==> src/rtl/reg_scoreboard.sv <==
// Per-register pending-write scoreboard for the pipelined Y86-64 core: stalls issue on RAW hazards.
// Optional build macro SCOREBOARD_WB_BYPASS_EN lets same-cycle writebacks clear a hazard.
module reg_scoreboard #(
  parameter int NUM_REG  = 16,
  parameter int ADDR_WID = 4,
  parameter int CNT_WID  = 2,
  parameter logic [ADDR_WID-1:0] NONE_ID = {ADDR_WID{1'b1}}
) (
  input  logic                CLK,
  input  logic                RST,
  input  logic                flush,
  input  logic                issue_valid,
  output logic                issue_ready,
  input  logic [ADDR_WID-1:0] srcA,
  input  logic [ADDR_WID-1:0] srcB,
  input  logic [ADDR_WID-1:0] issue_destE,
  input  logic [ADDR_WID-1:0] issue_destM,
  input  logic                wbE_valid,
  input  logic                wbM_valid,
  input  logic [ADDR_WID-1:0] wb_destE,
  input  logic [ADDR_WID-1:0] wb_destM,
  output logic [NUM_REG-1:0]  busy,
  output logic                err
);

  // Two extra bits hold count + 2 without wrapping.
  localparam int SW = CNT_WID + 2;
  localparam logic [SW-1:0] MAX_CNT = SW'((1 << CNT_WID) - 1);

  logic [CNT_WID-1:0] cnt     [NUM_REG];
  logic [CNT_WID-1:0] cnt_nxt [NUM_REG];
  logic [SW-1:0]      inc     [NUM_REG];
  logic [SW-1:0]      dec     [NUM_REG];
  logic [SW-1:0]      sum     [NUM_REG];
  logic [NUM_REG-1:0] busy_nxt;
  logic [NUM_REG-1:0] uflow;
  logic               hazard;
  logic               sat;
  logic               fire;
  logic               src_pending;

  always_comb begin
    hazard      = 1'b0;
    sat         = 1'b0;
    src_pending = 1'b0;
    busy_nxt    = '0;
    uflow       = '0;
    for (int i = 0; i < NUM_REG; i++) begin
      inc[i]     = '0;
      dec[i]     = '0;
      sum[i]     = '0;
      cnt_nxt[i] = cnt[i];
    end

    for (int i = 0; i < NUM_REG; i++) begin
      if (issue_destE != NONE_ID && issue_destE == ADDR_WID'(i)) inc[i] = inc[i] + SW'(1);
      if (issue_destM != NONE_ID && issue_destM == ADDR_WID'(i)) inc[i] = inc[i] + SW'(1);
      if (wbE_valid && wb_destE != NONE_ID && wb_destE == ADDR_WID'(i)) dec[i] = dec[i] + SW'(1);
      if (wbM_valid && wb_destM != NONE_ID && wb_destM == ADDR_WID'(i)) dec[i] = dec[i] + SW'(1);

      if (SW'(cnt[i]) + inc[i] > MAX_CNT) sat = 1'b1;

`ifdef SCOREBOARD_WB_BYPASS_EN
      src_pending = SW'(cnt[i]) > dec[i];
`else
      src_pending = cnt[i] != '0;
`endif
      if (srcA != NONE_ID && srcA == ADDR_WID'(i) && src_pending) hazard = 1'b1;
      if (srcB != NONE_ID && srcB == ADDR_WID'(i) && src_pending) hazard = 1'b1;
    end

    issue_ready = !hazard && !sat && !flush;
    fire        = issue_valid && issue_ready;

    // A flush drops issue and writebacks alike, so it can never raise err.
    for (int i = 0; i < NUM_REG; i++) begin
      sum[i] = SW'(cnt[i]) + (fire ? inc[i] : SW'(0));
      if (flush) begin
        cnt_nxt[i] = '0;
      end else if (sum[i] < dec[i]) begin
        cnt_nxt[i] = '0;
        uflow[i]   = 1'b1;
      end else begin
        cnt_nxt[i] = CNT_WID'(sum[i] - dec[i]);
      end
      busy_nxt[i] = cnt_nxt[i] != '0;
    end
  end

  always_ff @(posedge CLK or posedge RST) begin
    if (RST) begin
      for (int i = 0; i < NUM_REG; i++) cnt[i] <= '0;
      busy <= '0;
      err  <= 1'b0;
    end else begin
      for (int i = 0; i < NUM_REG; i++) cnt[i] <= cnt_nxt[i];
      busy <= busy_nxt;
      err  <= err | (|uflow);
    end
  end

endmodule

==> config.mk <==
export PLATFORM = asap7
export DESIGN_NAME = reg_scoreboard
export DESIGN_NICKNAME = d
export VERILOG_FILES = /design/src/rtl/reg_scoreboard.sv
export SDC_FILE = /design/constraint.sdc
export NUM_CORES = 1
export LEC_CHECK = 0
export BUFFER_PORTS_ARGS = -buffer_cell BUFx2_ASAP7_75t_R
export CAP_MARGIN = 20
export CORE_UTILIZATION = 30
export CORNER = BC
export DETAILED_ROUTE_END_ITERATION = 16
export GPL_TIMING_DRIVEN = 0
export PLACE_DENSITY = 0.51
export RECOVER_POWER = 100
export SLEW_MARGIN = 20
export SYNTH_ARGS = -nofsm -noshare
export SYNTH_HDL_FRONTEND = slang
export SYNTH_SLANG_ARGS = --single-unit
==> constraint.sdc <==
# times in ps, capacitances in fF
create_clock -name CLK -period 442 [get_ports CLK]
set_clock_uncertainty 20 [all_clocks]
set_input_delay 132.6 -clock CLK [delete_from_list [all_inputs] [get_ports CLK]]
set_output_delay 132.6 -clock CLK [all_outputs]
set_load 0.5 [all_outputs]
==> key figures, run 1 <==
Synthesis
  • Commonest cells in the netlist: INVx1 (70), DFFASRHQNx1 (49), OR3x1 (40), AND4x1 (35), OR4x1 (31)
  • Most frequent cell after synthesis: INVx1
  • Synth Area per Inst: 0.126 um^2
  • Part of the Yosys area used for sequential elements: 0.246
  • Count of warnings emitted by yosys: 1
  • Most common flop cell mapped by yosys: DFFASRHQNx1
  • Mapped Area: 75.4 um^2
  • Synth area leaders: DFFASRHQNx1 (25%), XNOR2x2 (6.4%), AND4x1 (4.7%)
  • Yosys reg bits: 49
  • Post-synth top area share: 0.246
  • Post-synth top area cell: DFFASRHQNx1
  • Unique masters post-synth: 46
  • Share of flip-flops with an asynchronous set or reset: 1.00
  • Syn Inst Count: 600

Route
  • Via count: 6309
  • DRT Pass-1 Iters: 4
  • Antenna Nets Post-Route: 0
  • Via/cell ratio: 7.37
  • DRC: 0
  • Total routed wirelength: 2170 um
  • DR WL/cell: 2.53 um
  • Initial DRC count: 88

STA
  • Final setup vio count: 16
  • Final Worst Setup Slack: -19.2 ps
  • RSZ-0062 raised after global routing: true
  • Max-slew headroom: 0.619
  • Tightest Pin Transition: 122 ps
  • Tmin final: 461 ps
  • Final hold viol count: 0
  • Slew Viols, Final: 0
  • Fin crit share: 1.04
  • Max Fclk: 2170 MHz

Clock network
  • CTS Buffer Depth: 2
  • H-tree depth: 2
  • Clk pin slew, worst setup/hold paths: 23 ps
  • CTS tree: done
  • Clock sinks: 49
  • CTS buffer count: 5
  • Hold buffer count at CTS: 0
  • Clock root cell: BUFx4
  • Clock Latency Late Sink: 46 ps

Die
  • Die H: 17.9 um
  • Die width: 17.9 um
  • Die area: 319 um^2
  • Placeable Area: 248 um^2
  • Starting Density: 0.304
  • # rows: 58
  • # IOs: 48

Finish
  • Ant diodes: 0
  • Post-route insts no fill: 856
  • Area Overhead vs Synth: 20.1%
  • Fin nets: 769
  • Layout cell share with drive strength beyond 1: 0.415

Run
  • Maxcap violations: 0

Worst setup path
  • Crit path DAT: 482 ps
  • Crit. End Element: flop
  • Worst Path Max Fanout: 14
  • CP Class: in2reg
  • Type of origin of the critical path: primary input
  • Worst EP required: 463 ps

Run status
  • Failing checks: negative setup slack
  • Status: finished, violations left

Place
  • IO buf count: 38
  • Place WS: -69.5 ps
  • Placed Instances: 803
  • Hpwl dp: 1710 um
  • Routability congestion estimate from global placement: 0.585

Global route
  • Grt ovf: 0
  • Vias in the first global route: 5567
  • First-pass GRT wire length: 3150 um
  • Gr usage total: 0.0791
  • Largest net degree at the start of global routing: 32

Pwr
  • Worst IR Drop VDD: 1.23 mV
  • Power density cells: 4010 nW/um^2
  • Power Total: 0.363 mW
  • Leakage power: 57.9 nW

Worst hold path
  • HP Class: reg2reg
==> what timing repair did <==
| item | in CTS | in global routing |
|---|---|---|
| endpoints found under the setup margin | 1 | 5 |
| pin swaps | 16 | 32 |
| setup buffers | 25 | 22 |
| gates resized for setup | 29 | 18 |
| gates cloned | 1 | 1 |
==> layer usage <==
layer / GRT usage / wire (um)
M7: 0 / 0
M6: 0 / 0
M5: 0.0132 / 31
M4: 0.0163 / 169
M3: 0.163 / 1090
M2: 0.191 / 874
==> worst paths after layout <==
| path | start | depth (start not counted) | end | slack [ps] |
|---|---|---|---|---|
| setup / recovery | issue_destE[3] | 16 | err | -19 |
| hold / removal | cnt[0] | 1 | cnt[0] | 18 |
| hold reg to reg | cnt[0] | 1 | cnt[0] | 18 |
| max in group asynchronous | RST | 3 | cnt[3] | 214 |
| setup reg to reg | cnt[2] | 13 | err | 65 |
| min in group asynchronous | RST | 2 | busy[15] | 89 |
==> cells by family (layout without fill, tap and decap cells) <==
family | after synthesis | count (layout) | share of synthesized area
fa+ha+maj | 14 | 14 | 0.0244
compound gates | 108 | 108 | 0.181
other cells | 1 | 49 | 0.000580
flops | 49 | 49 | 0.246
xor+xnor | 53 | 53 | 0.113
simple gates | 268 | 269 | 0.347
buf+inv | 107 | 198 | 0.0876
==> registers in the layout, indices dropped and copies added (netlist names) <==
name	count
cnt	32
busy	16
err	1
==> through the flow <==
| stage | hold slack [ps] | instance area [um^2] | util | TNS, ps |
|---|---|---|---|---|
| floorplan | 16.7 | 78.3 | - | -21.6 |
| global placement | 17.9 | 84.4 | 0.341 | -336 |
| detailed placement | 18.2 | 84.8 | 0.342 | -361 |
| CTS | 18.2 | 88.5 | 0.357 | -36.1 |
| global route | 19.2 | 90.6 | 0.366 | -210 |
| finish | 18.2 | 90.6 | 0.366 | -135 |
==> layout make-up <==
| type | count | area, um^2 |
|---|---|---|
| sequential | 49 | 18.6 |
| timing repair buffer | 87 | 8.05 |
| inverter | 75 | 3.54 |
| multi-input combinational | 444 | 50.7 |
| clock inverter | 2 | 0.175 |
| fill | 1300 | 157 |
| clock buffer | 6 | 0.583 |
| buffer | 28 | 3.47 |
| tap | 116 | 3.38 |
| tie | 49 | 2.14 |
==> power by group <==
group	switching, mW	internal [mW]
sequential	0.00800	0.108
combinational	0.0814	0.0736
clock	0.0584	0.0331
total	0.148	0.215
==> layout by cell type, fill, tap and decap left out, drive strengths merged, types with 20 or more instances in the layout <==
master	count
AND2	26
AND3	32
AND4	40
AO21	22
BUF	121
DFFASRHQN	49
INV	77
NAND2	25
NOR2	20
OR2	25
OR3	46
OR4	33
TIEHI	49
XNOR2	34
==> critical path, cell delays in order <==
cell	delay [ps]
BUFx4f	11
BUFx6f	14
BUFx2	15
OR4x1	30
AND2x2	20
OR3x1	18
OA211x2	25
OA21x2	15
BUFx2	28
BUFx2	32
AND4x1	21
AND2x2	17
AO221x1	20
AO33x2	29
OR4x1	29
OA22x2	21
(Power assumes the default switching activity.)
==> run 2, diff against run 1 <==
==> constraint.sdc (replaced) <==
# times in ps, capacitances in fF
create_clock -name CLK -period 442 [get_ports CLK]
set_clock_uncertainty 20 [all_clocks]
set_input_delay 132.6 -clock CLK [delete_from_list [all_inputs] [get_ports CLK]]
set_output_delay 132.6 -clock CLK [all_outputs]
set_load 1 [all_outputs]
==> key figures, run 2 (synthesized netlist as in run 1, its figures left out) <==
STA
  • Max-slew headroom: 0.0309 (-0.588)
  • Final setup vio count: 8 (-8)
  • Max Fclk: 2170 MHz (+0.15%)
  • Fin crit share: 1.04 (-0.00159)
  • Tightest Pin Transition: 310 ps (+188 ps)
  • RSZ-0062 raised after global routing: true
  • Final Worst Setup Slack: -18.5 ps (+0.703 ps)
  • Tmin final: 461 ps (-0.703 ps)
  • Slew Viols, Final: 0 (unchanged)
  • Hold Slack: 18.2 ps (+0.00530 ps)
  • Final hold viol count: 0 (unchanged)

Finish
  • Top flop regs: cnt (32), busy (16), err (1)
  • Ant diodes: 0 (unchanged)
  • Most common cell after layout, fill and taps aside: INVx1
  • Most frequent cells in the layout: INVx1 (64), DFFASRHQNx1 (49), TIEHIx1 (49), BUFx2 (43), OR3x1 (40)
  • Area Overhead vs Synth: 18.6%
  • Layout cell share with drive strength beyond 1: 0.404 (-0.0105)
  • Max FFs per register: 32 (unchanged)
  • Fin nets: 756 (-1.7%)
  • Largest reg by FF count: cnt
  • Final core utilization: 0.361 (-0.00459)
  • Post-route insts no fill: 843 (-1.5%)

Place
  • Routability congestion estimate from global placement: 0.592 (+1.3%)
  • Placed Instances: 802 (-0.12%)
  • Place WS: -72.5 ps (-2.93 ps)
  • Hpwl dp: 1700 um (-0.97%)
  • IO buf count: 38 (unchanged)

Clock network
  • Clock root cell: BUFx4
  • CTS tree: done
  • H-tree depth: 2 (unchanged)
  • CTS buffer count: 5 (unchanged)
  • Clk pin slew, worst setup/hold paths: 24 ps (about the same)
  • Clock Latency Late Sink: 46 ps (about the same)
  • CTS Buffer Depth: 2 (unchanged)
  • Clock sinks: 49 (unchanged)
  • Hold buffer count at CTS: 0 (unchanged)

Die
  • Placeable Area: 248 um^2 (unchanged)
  • # rows: 58 (unchanged)
  • Die width: 17.9 um (unchanged)
  • Starting Density: 0.304 (unchanged)
  • Die H: 17.9 um (unchanged)
  • Die area: 319 um^2 (unchanged)
  • # IOs: 48 (unchanged)

Route
  • DRC: 0 (unchanged)
  • Via/cell ratio: 7.63 (+3.5%)
  • Initial DRC count: 141 (+60%)
  • Total routed wirelength: 2170 um (+0.23%)
  • Antenna Nets Post-Route: 0 (unchanged)
  • DR WL/cell: 2.58 um (+1.8%)
  • DRT Pass-1 Iters: 4 (unchanged)
  • Via count: 6431 (+1.9%)

Pwr
  • Power density cells: 4160 nW/um^2 (+3.8%)
  • Leakage power: 56.4 nW (-2.5%)
  • Worst IR Drop VDD: 1.37 mV (+11%)

Global route
  • First-pass GRT wire length: 3190 um (+1.3%)
  • Grt ovf: 0 (unchanged)
  • Largest net degree at the start of global routing: 50 (+56%)
  • Vias in the first global route: 5701 (+2.4%)
  • Gr usage total: 0.0802 (+0.00112)

Worst setup path
  • Critical register-to-register path endpoint: err
  • Reg2reg setup slack: 46 ps (-20 ps)
  • Worst Path Max Fanout: 6 (-8)
  • R2R depth: 12 (-1)
  • Crit. End Element: output pin
  • RR Startpoint: cnt[4]
  • Type of origin of the critical path: primary input
  • Worst EP required: 289 ps (-174 ps)
  • CP Class: in2out
  • Crit path DAT: 308 ps (-175 ps)

Worst hold path
  • Hold Path Sink: cnt[1]
  • HP Class: reg2reg
  • Worst Hold Launch: cnt[1]
  • Hold Path Stages: 1 (unchanged)

Run status
  • Failing checks: max-capacitance violations, negative setup slack
  • Status: finished, violations left

Run
  • Maxcap violations: 1 (+1)
## run 2: changes by cell type in the layout (fill, tap and decap cells not counted), moves of 2 or more
| cell | delta |
|---|---|
| INVx4 | -2 |
| INVx5 | +2 |
| BUFx12f | -2 |
| BUFx3 | -14 |
| BUFx6f | +4 |
## run 2: critical path, cell delays in order
cell and delay (ps):
BUFx12f 10, BUFx6f 13, NAND2x2 7, OR3x1 25, MAJx2 25, OA22x2 20, OA211x2 28, AND3x4 19
AND3x1 12, BUFx3 13
## run 2: metal layers
layer  up-vias  GRT usage  wire length [um]
M2        3651      0.192               871
M3         397      0.165              1070
M7           -          0                 0
M4          41     0.0179               187
M1        2342          -                 -
M6           0          0                 0
M5           0     0.0147                44
## run 2: worst max path at each step
stage / startpoint / endpoint / slack (ps) / depth (start not counted)
6_report: issue_destE[0] / issue_ready / -19 / 10
5_1_grt: issue_destE[0] / issue_ready / -22 / 10
4_1_cts: issue_destM[3] / issue_ready / -37 / 11
3_5_place_dp: srcB[2] / issue_ready / -72 / 11
3_3_place_gp: srcB[2] / issue_ready / -72 / 11
2_1_floorplan: issue_destM[1] / issue_ready / -23 / 10
## run 2: cell type report
| type | instances | area (um^2) |
|---|---|---|
| multi-input combinational | 443 | 50.6 |
| buffer | 29 | 3.56 |
| tie | 49 | 2.14 |
| fill | 1279 | 158 |
| tap | 116 | 3.38 |
| clock buffer | 6 | 0.685 |
| clock inverter | 2 | 0.204 |
| inverter | 75 | 3.54 |
| timing repair buffer | 74 | 6.75 |
| sequential | 49 | 18.6 |
## run 2: timing repair
item | in CTS | in global routing
resized for setup | 24 | 18
setup endpoints to repair | 1 | 5
setup buffers | 18 | 15
pin swaps | 16 | 25
gates cloned | 3 | 0
## run 2: per-stage QoR
stage	power, mW	cell area (um^2)	setup TNS, ps
2_1_floorplan	0.235	78.3	-23.0
3_3_place_gp	0.263	84.5	-396
3_5_place_dp	0.264	84.5	-407
4_1_cts	0.373	87.7	-42.5
5_1_grt	0.386	89.4	-98.6
6_report	0.372	89.4	-63.5
## run 2: power by group
group / internal [mW] / switching [mW]
Sequential: 0.108 / 0.00789
Combinational: 0.0714 / 0.0827
Clock: 0.0414 / 0.0602
Total: 0.221 / 0.151
==> run 3, diff against run 2 <==
--- a/config.mk
+++ b/config.mk
@@ -7,11 +7,11 @@
 export LEC_CHECK = 0
 export BUFFER_PORTS_ARGS = -buffer_cell BUFx2_ASAP7_75t_R
 export CAP_MARGIN = 20
-export CORE_UTILIZATION = 30
+export CORE_UTILIZATION = 41
 export CORNER = BC
 export DETAILED_ROUTE_END_ITERATION = 16
 export GPL_TIMING_DRIVEN = 0
-export PLACE_DENSITY = 0.51
+export PLACE_DENSITY = 0.64
 export RECOVER_POWER = 100
 export SLEW_MARGIN = 20
 export SYNTH_ARGS = -nofsm -noshare
==> key figures, run 3 (synthesized netlist as in run 1, its figures left out) <==
STA
  • RSZ-0062 raised after global routing: true
  • Tmin final: 466 ps (+5.37 ps)
  • Final hold viol count: 0 (unchanged)
  • Final Worst Setup Slack: -23.9 ps (-5.37 ps)
  • Fin crit share: 1.05 (+0.0121)
  • Slew Viols, Final: 0 (unchanged)
  • Tightest Pin Transition: 309 ps (-1.38 ps)
  • Max Fclk: 2150 MHz (-1.2%)
  • Max-slew headroom: 0.0352 (+0.00431)
  • Final setup vio count: 12 (+4)

Finish
  • Area of the multi-input gates: 50.5 um^2 (-0.12%)
  • Top flop regs: cnt (32), busy (16), err (1)
  • Ant diodes: 0 (unchanged)
  • Most frequent cells in the layout: INVx1 (65), DFFASRHQNx1 (49), TIEHIx1 (49), OR3x1 (40), BUFx2 (39)
  • Fill cell count: 938 (-27%)
  • Most common cell after layout, fill and taps aside: INVx1
  • Reg area: 18.6 um^2 (unchanged)
  • Largest reg by FF count: cnt
  • Max FFs per register: 32 (unchanged)
  • Final core utilization: 0.501 (+0.140)
  • Layout cell share with drive strength beyond 1: 0.405 (about the same)
  • Area Overhead vs Synth: 18.7% (about the same)
  • Final Instance Area: 89.5 um^2 (about the same)
  • Fin nets: 758 (+0.26%)

Clock network
  • CTS tree: done
  • Clock sinks: 49 (unchanged)
  • Clock root cell: BUFx4
  • Clk pin slew, worst setup/hold paths: 28 ps (+4 ps)
  • H-tree depth: 2 (unchanged)
  • CTS Buffer Depth: 2 (unchanged)
  • Clock Latency Late Sink: 47 ps (about the same)
  • CTS buffer count: 5 (unchanged)

Route
  • Via/cell ratio: 7.75 (+1.6%)
  • DR WL/cell: 2.44 um (-5.2%)
  • Via count: 6409 (-0.34%)
  • Antenna Nets Post-Route: 0 (unchanged)
  • DRC: 0 (unchanged)
  • Total routed wirelength: 2020 um (-7.0%)
  • DRT Pass-1 Iters: 4 (unchanged)
  • Initial DRC count: 117 (-17%)

Worst setup path
  • Worst EP required: 289 ps (about the same)
  • Worst Path Max Fanout: 6 (unchanged)
  • Crit path DAT: 313 ps (+5 ps)
  • Type of origin of the critical path: primary input
  • CP Class: in2out
  • RR Startpoint: cnt[10]
  • Crit. End Element: output pin
  • CP startpoint: issue_destM[2]

Run status
  • Status: finished, violations left
  • Failing checks: max-capacitance violations, negative setup slack

Pwr
  • Psw: 0.147 mW (-2.7%)
  • Switching Share: 0.377 (-0.0280)
  • Internal power: 0.242 mW (+9.4%)
  • Register share of total power: 0.299 (-0.014)
  • Clock Power Share: 0.296 (+0.023)
  • Leakage power: 56.9 nW (+0.79%)
  • Power density cells: 4340 nW/um^2 (+4.4%)
  • Worst IR Drop VDD: 1.48 mV (+7.8%)
  • Combinational power share: 0.405 (-0.010)

Die
  • Die H: 15.6 um (-13%)
  • Die width: 15.6 um (-13%)
  • Placeable Area: 179 um^2 (-28%)
  • # IOs: 48 (unchanged)
  • Starting Density: 0.422 (+0.118)
  • # rows: 49 (-16%)
  • Die area: 242 um^2 (-24%)

Worst hold path
  • HP Class: reg2reg
  • Worst Hold Launch: cnt[1]

Place
  • Placed cell area: 84.0 um^2 (-0.62%)
  • IO buf count: 38 (unchanged)
  • Hpwl dp: 1570 um (-7.5%)
  • Routability congestion estimate from global placement: 0.634 (+7.0%)

Global route
  • Gr usage total: 0.0998 (+0.0196)
  • Vias in the first global route: 5693 (-0.14%)
  • First-pass GRT wire length: 3050 um (-4.2%)
  • Grt ovf: 0 (unchanged)
  • Largest net degree at the start of global routing: 50 (unchanged)

Run
  • Maxcap violations: 1 (unchanged)
-- run 3: cell types whose count changed in the layout (fill, tap and decap cells not counted), sizes merged --
cell  change
BUF       +3
INV       -1
-- run 3: routing by layer --
layer | routed length (um) | track usage | up-vias
M3 | 1020 | 0.206 | 506
M4 | 235 | 0.0265 | 41
M7 | 0 | 0 | -
M1 | - | - | 2345
M6 | 0 | 0 | 0
M5 | 42 | 0.0207 | 0
M2 | 726 | 0.230 | 3517
-- run 3: path summary, 6_finish.rpt --
kind	end	slack (ps)	cells after the start
min	cnt[1]	19	1
max	issue_ready	-24	10
min reg2reg	cnt[1]	19	1
max reg2reg	err	78	11
max in group asynchronous	cnt[6]	209	2
min in group asynchronous	cnt[8]	141	2
-- run 3: final cells by class --
type / count / share of cell area
multi-input cells: 443 / 0.564
flip-flops and latches: 49 / 0.207
repair buffers: 77 / 0.0813
plain buffers: 28 / 0.0397
inverters: 75 / 0.0393
well taps: 98 / 0.0319
tie cells: 49 / 0.0239
clock buffers: 7 / 0.0109
clock inverters: 1 / 0.000977
-- run 3: metrics by stage --
step / TNS (ps) / hold WS [ps] / std cells / worst slack, ps / total power, mW
after floorplan: -23.0 / 16.7 / 648 / -23.0 / 0.235
after global placement: -380 / 17.7 / 784 / -71.6 / 0.261
after detailed placement: -426 / 18.9 / 784 / -72.4 / 0.263
after CTS: -34.8 / 19.0 / 816 / -34.0 / 0.387
after global routing: -114 / 19.7 / 827 / -26.5 / 0.400
final: -85.7 / 18.5 / 827 / -23.9 / 0.389
-- run 3: power by group through the flow --
stage	logic, mW	registers (mW)	clock network [mW]
after floorplan	0.118	0.117	0
after global placement	0.142	0.119	0
after detailed placement	0.143	0.119	0
after CTS	0.153	0.116	0.118
after global routing	0.163	0.117	0.121
final	0.157	0.116	0.115
-- run 3: what timing repair did --
item	CTS	global route
pin swaps	19	16
gates resized for setup	27	15
setup buffers	27	12
setup endpoints to repair	1	7
hold buffers	0	0
cloned	0	1
-- run 3: worst max-delay path, stage by stage --
cell and delay, ps:
BUFx12f 10, BUFx12f 12, BUFx6f 13, OR4x1 34, AND2x2 22, OR3x1 19, OA211x2 27, OA21x2 16
AND3x1 13, BUFx3 13
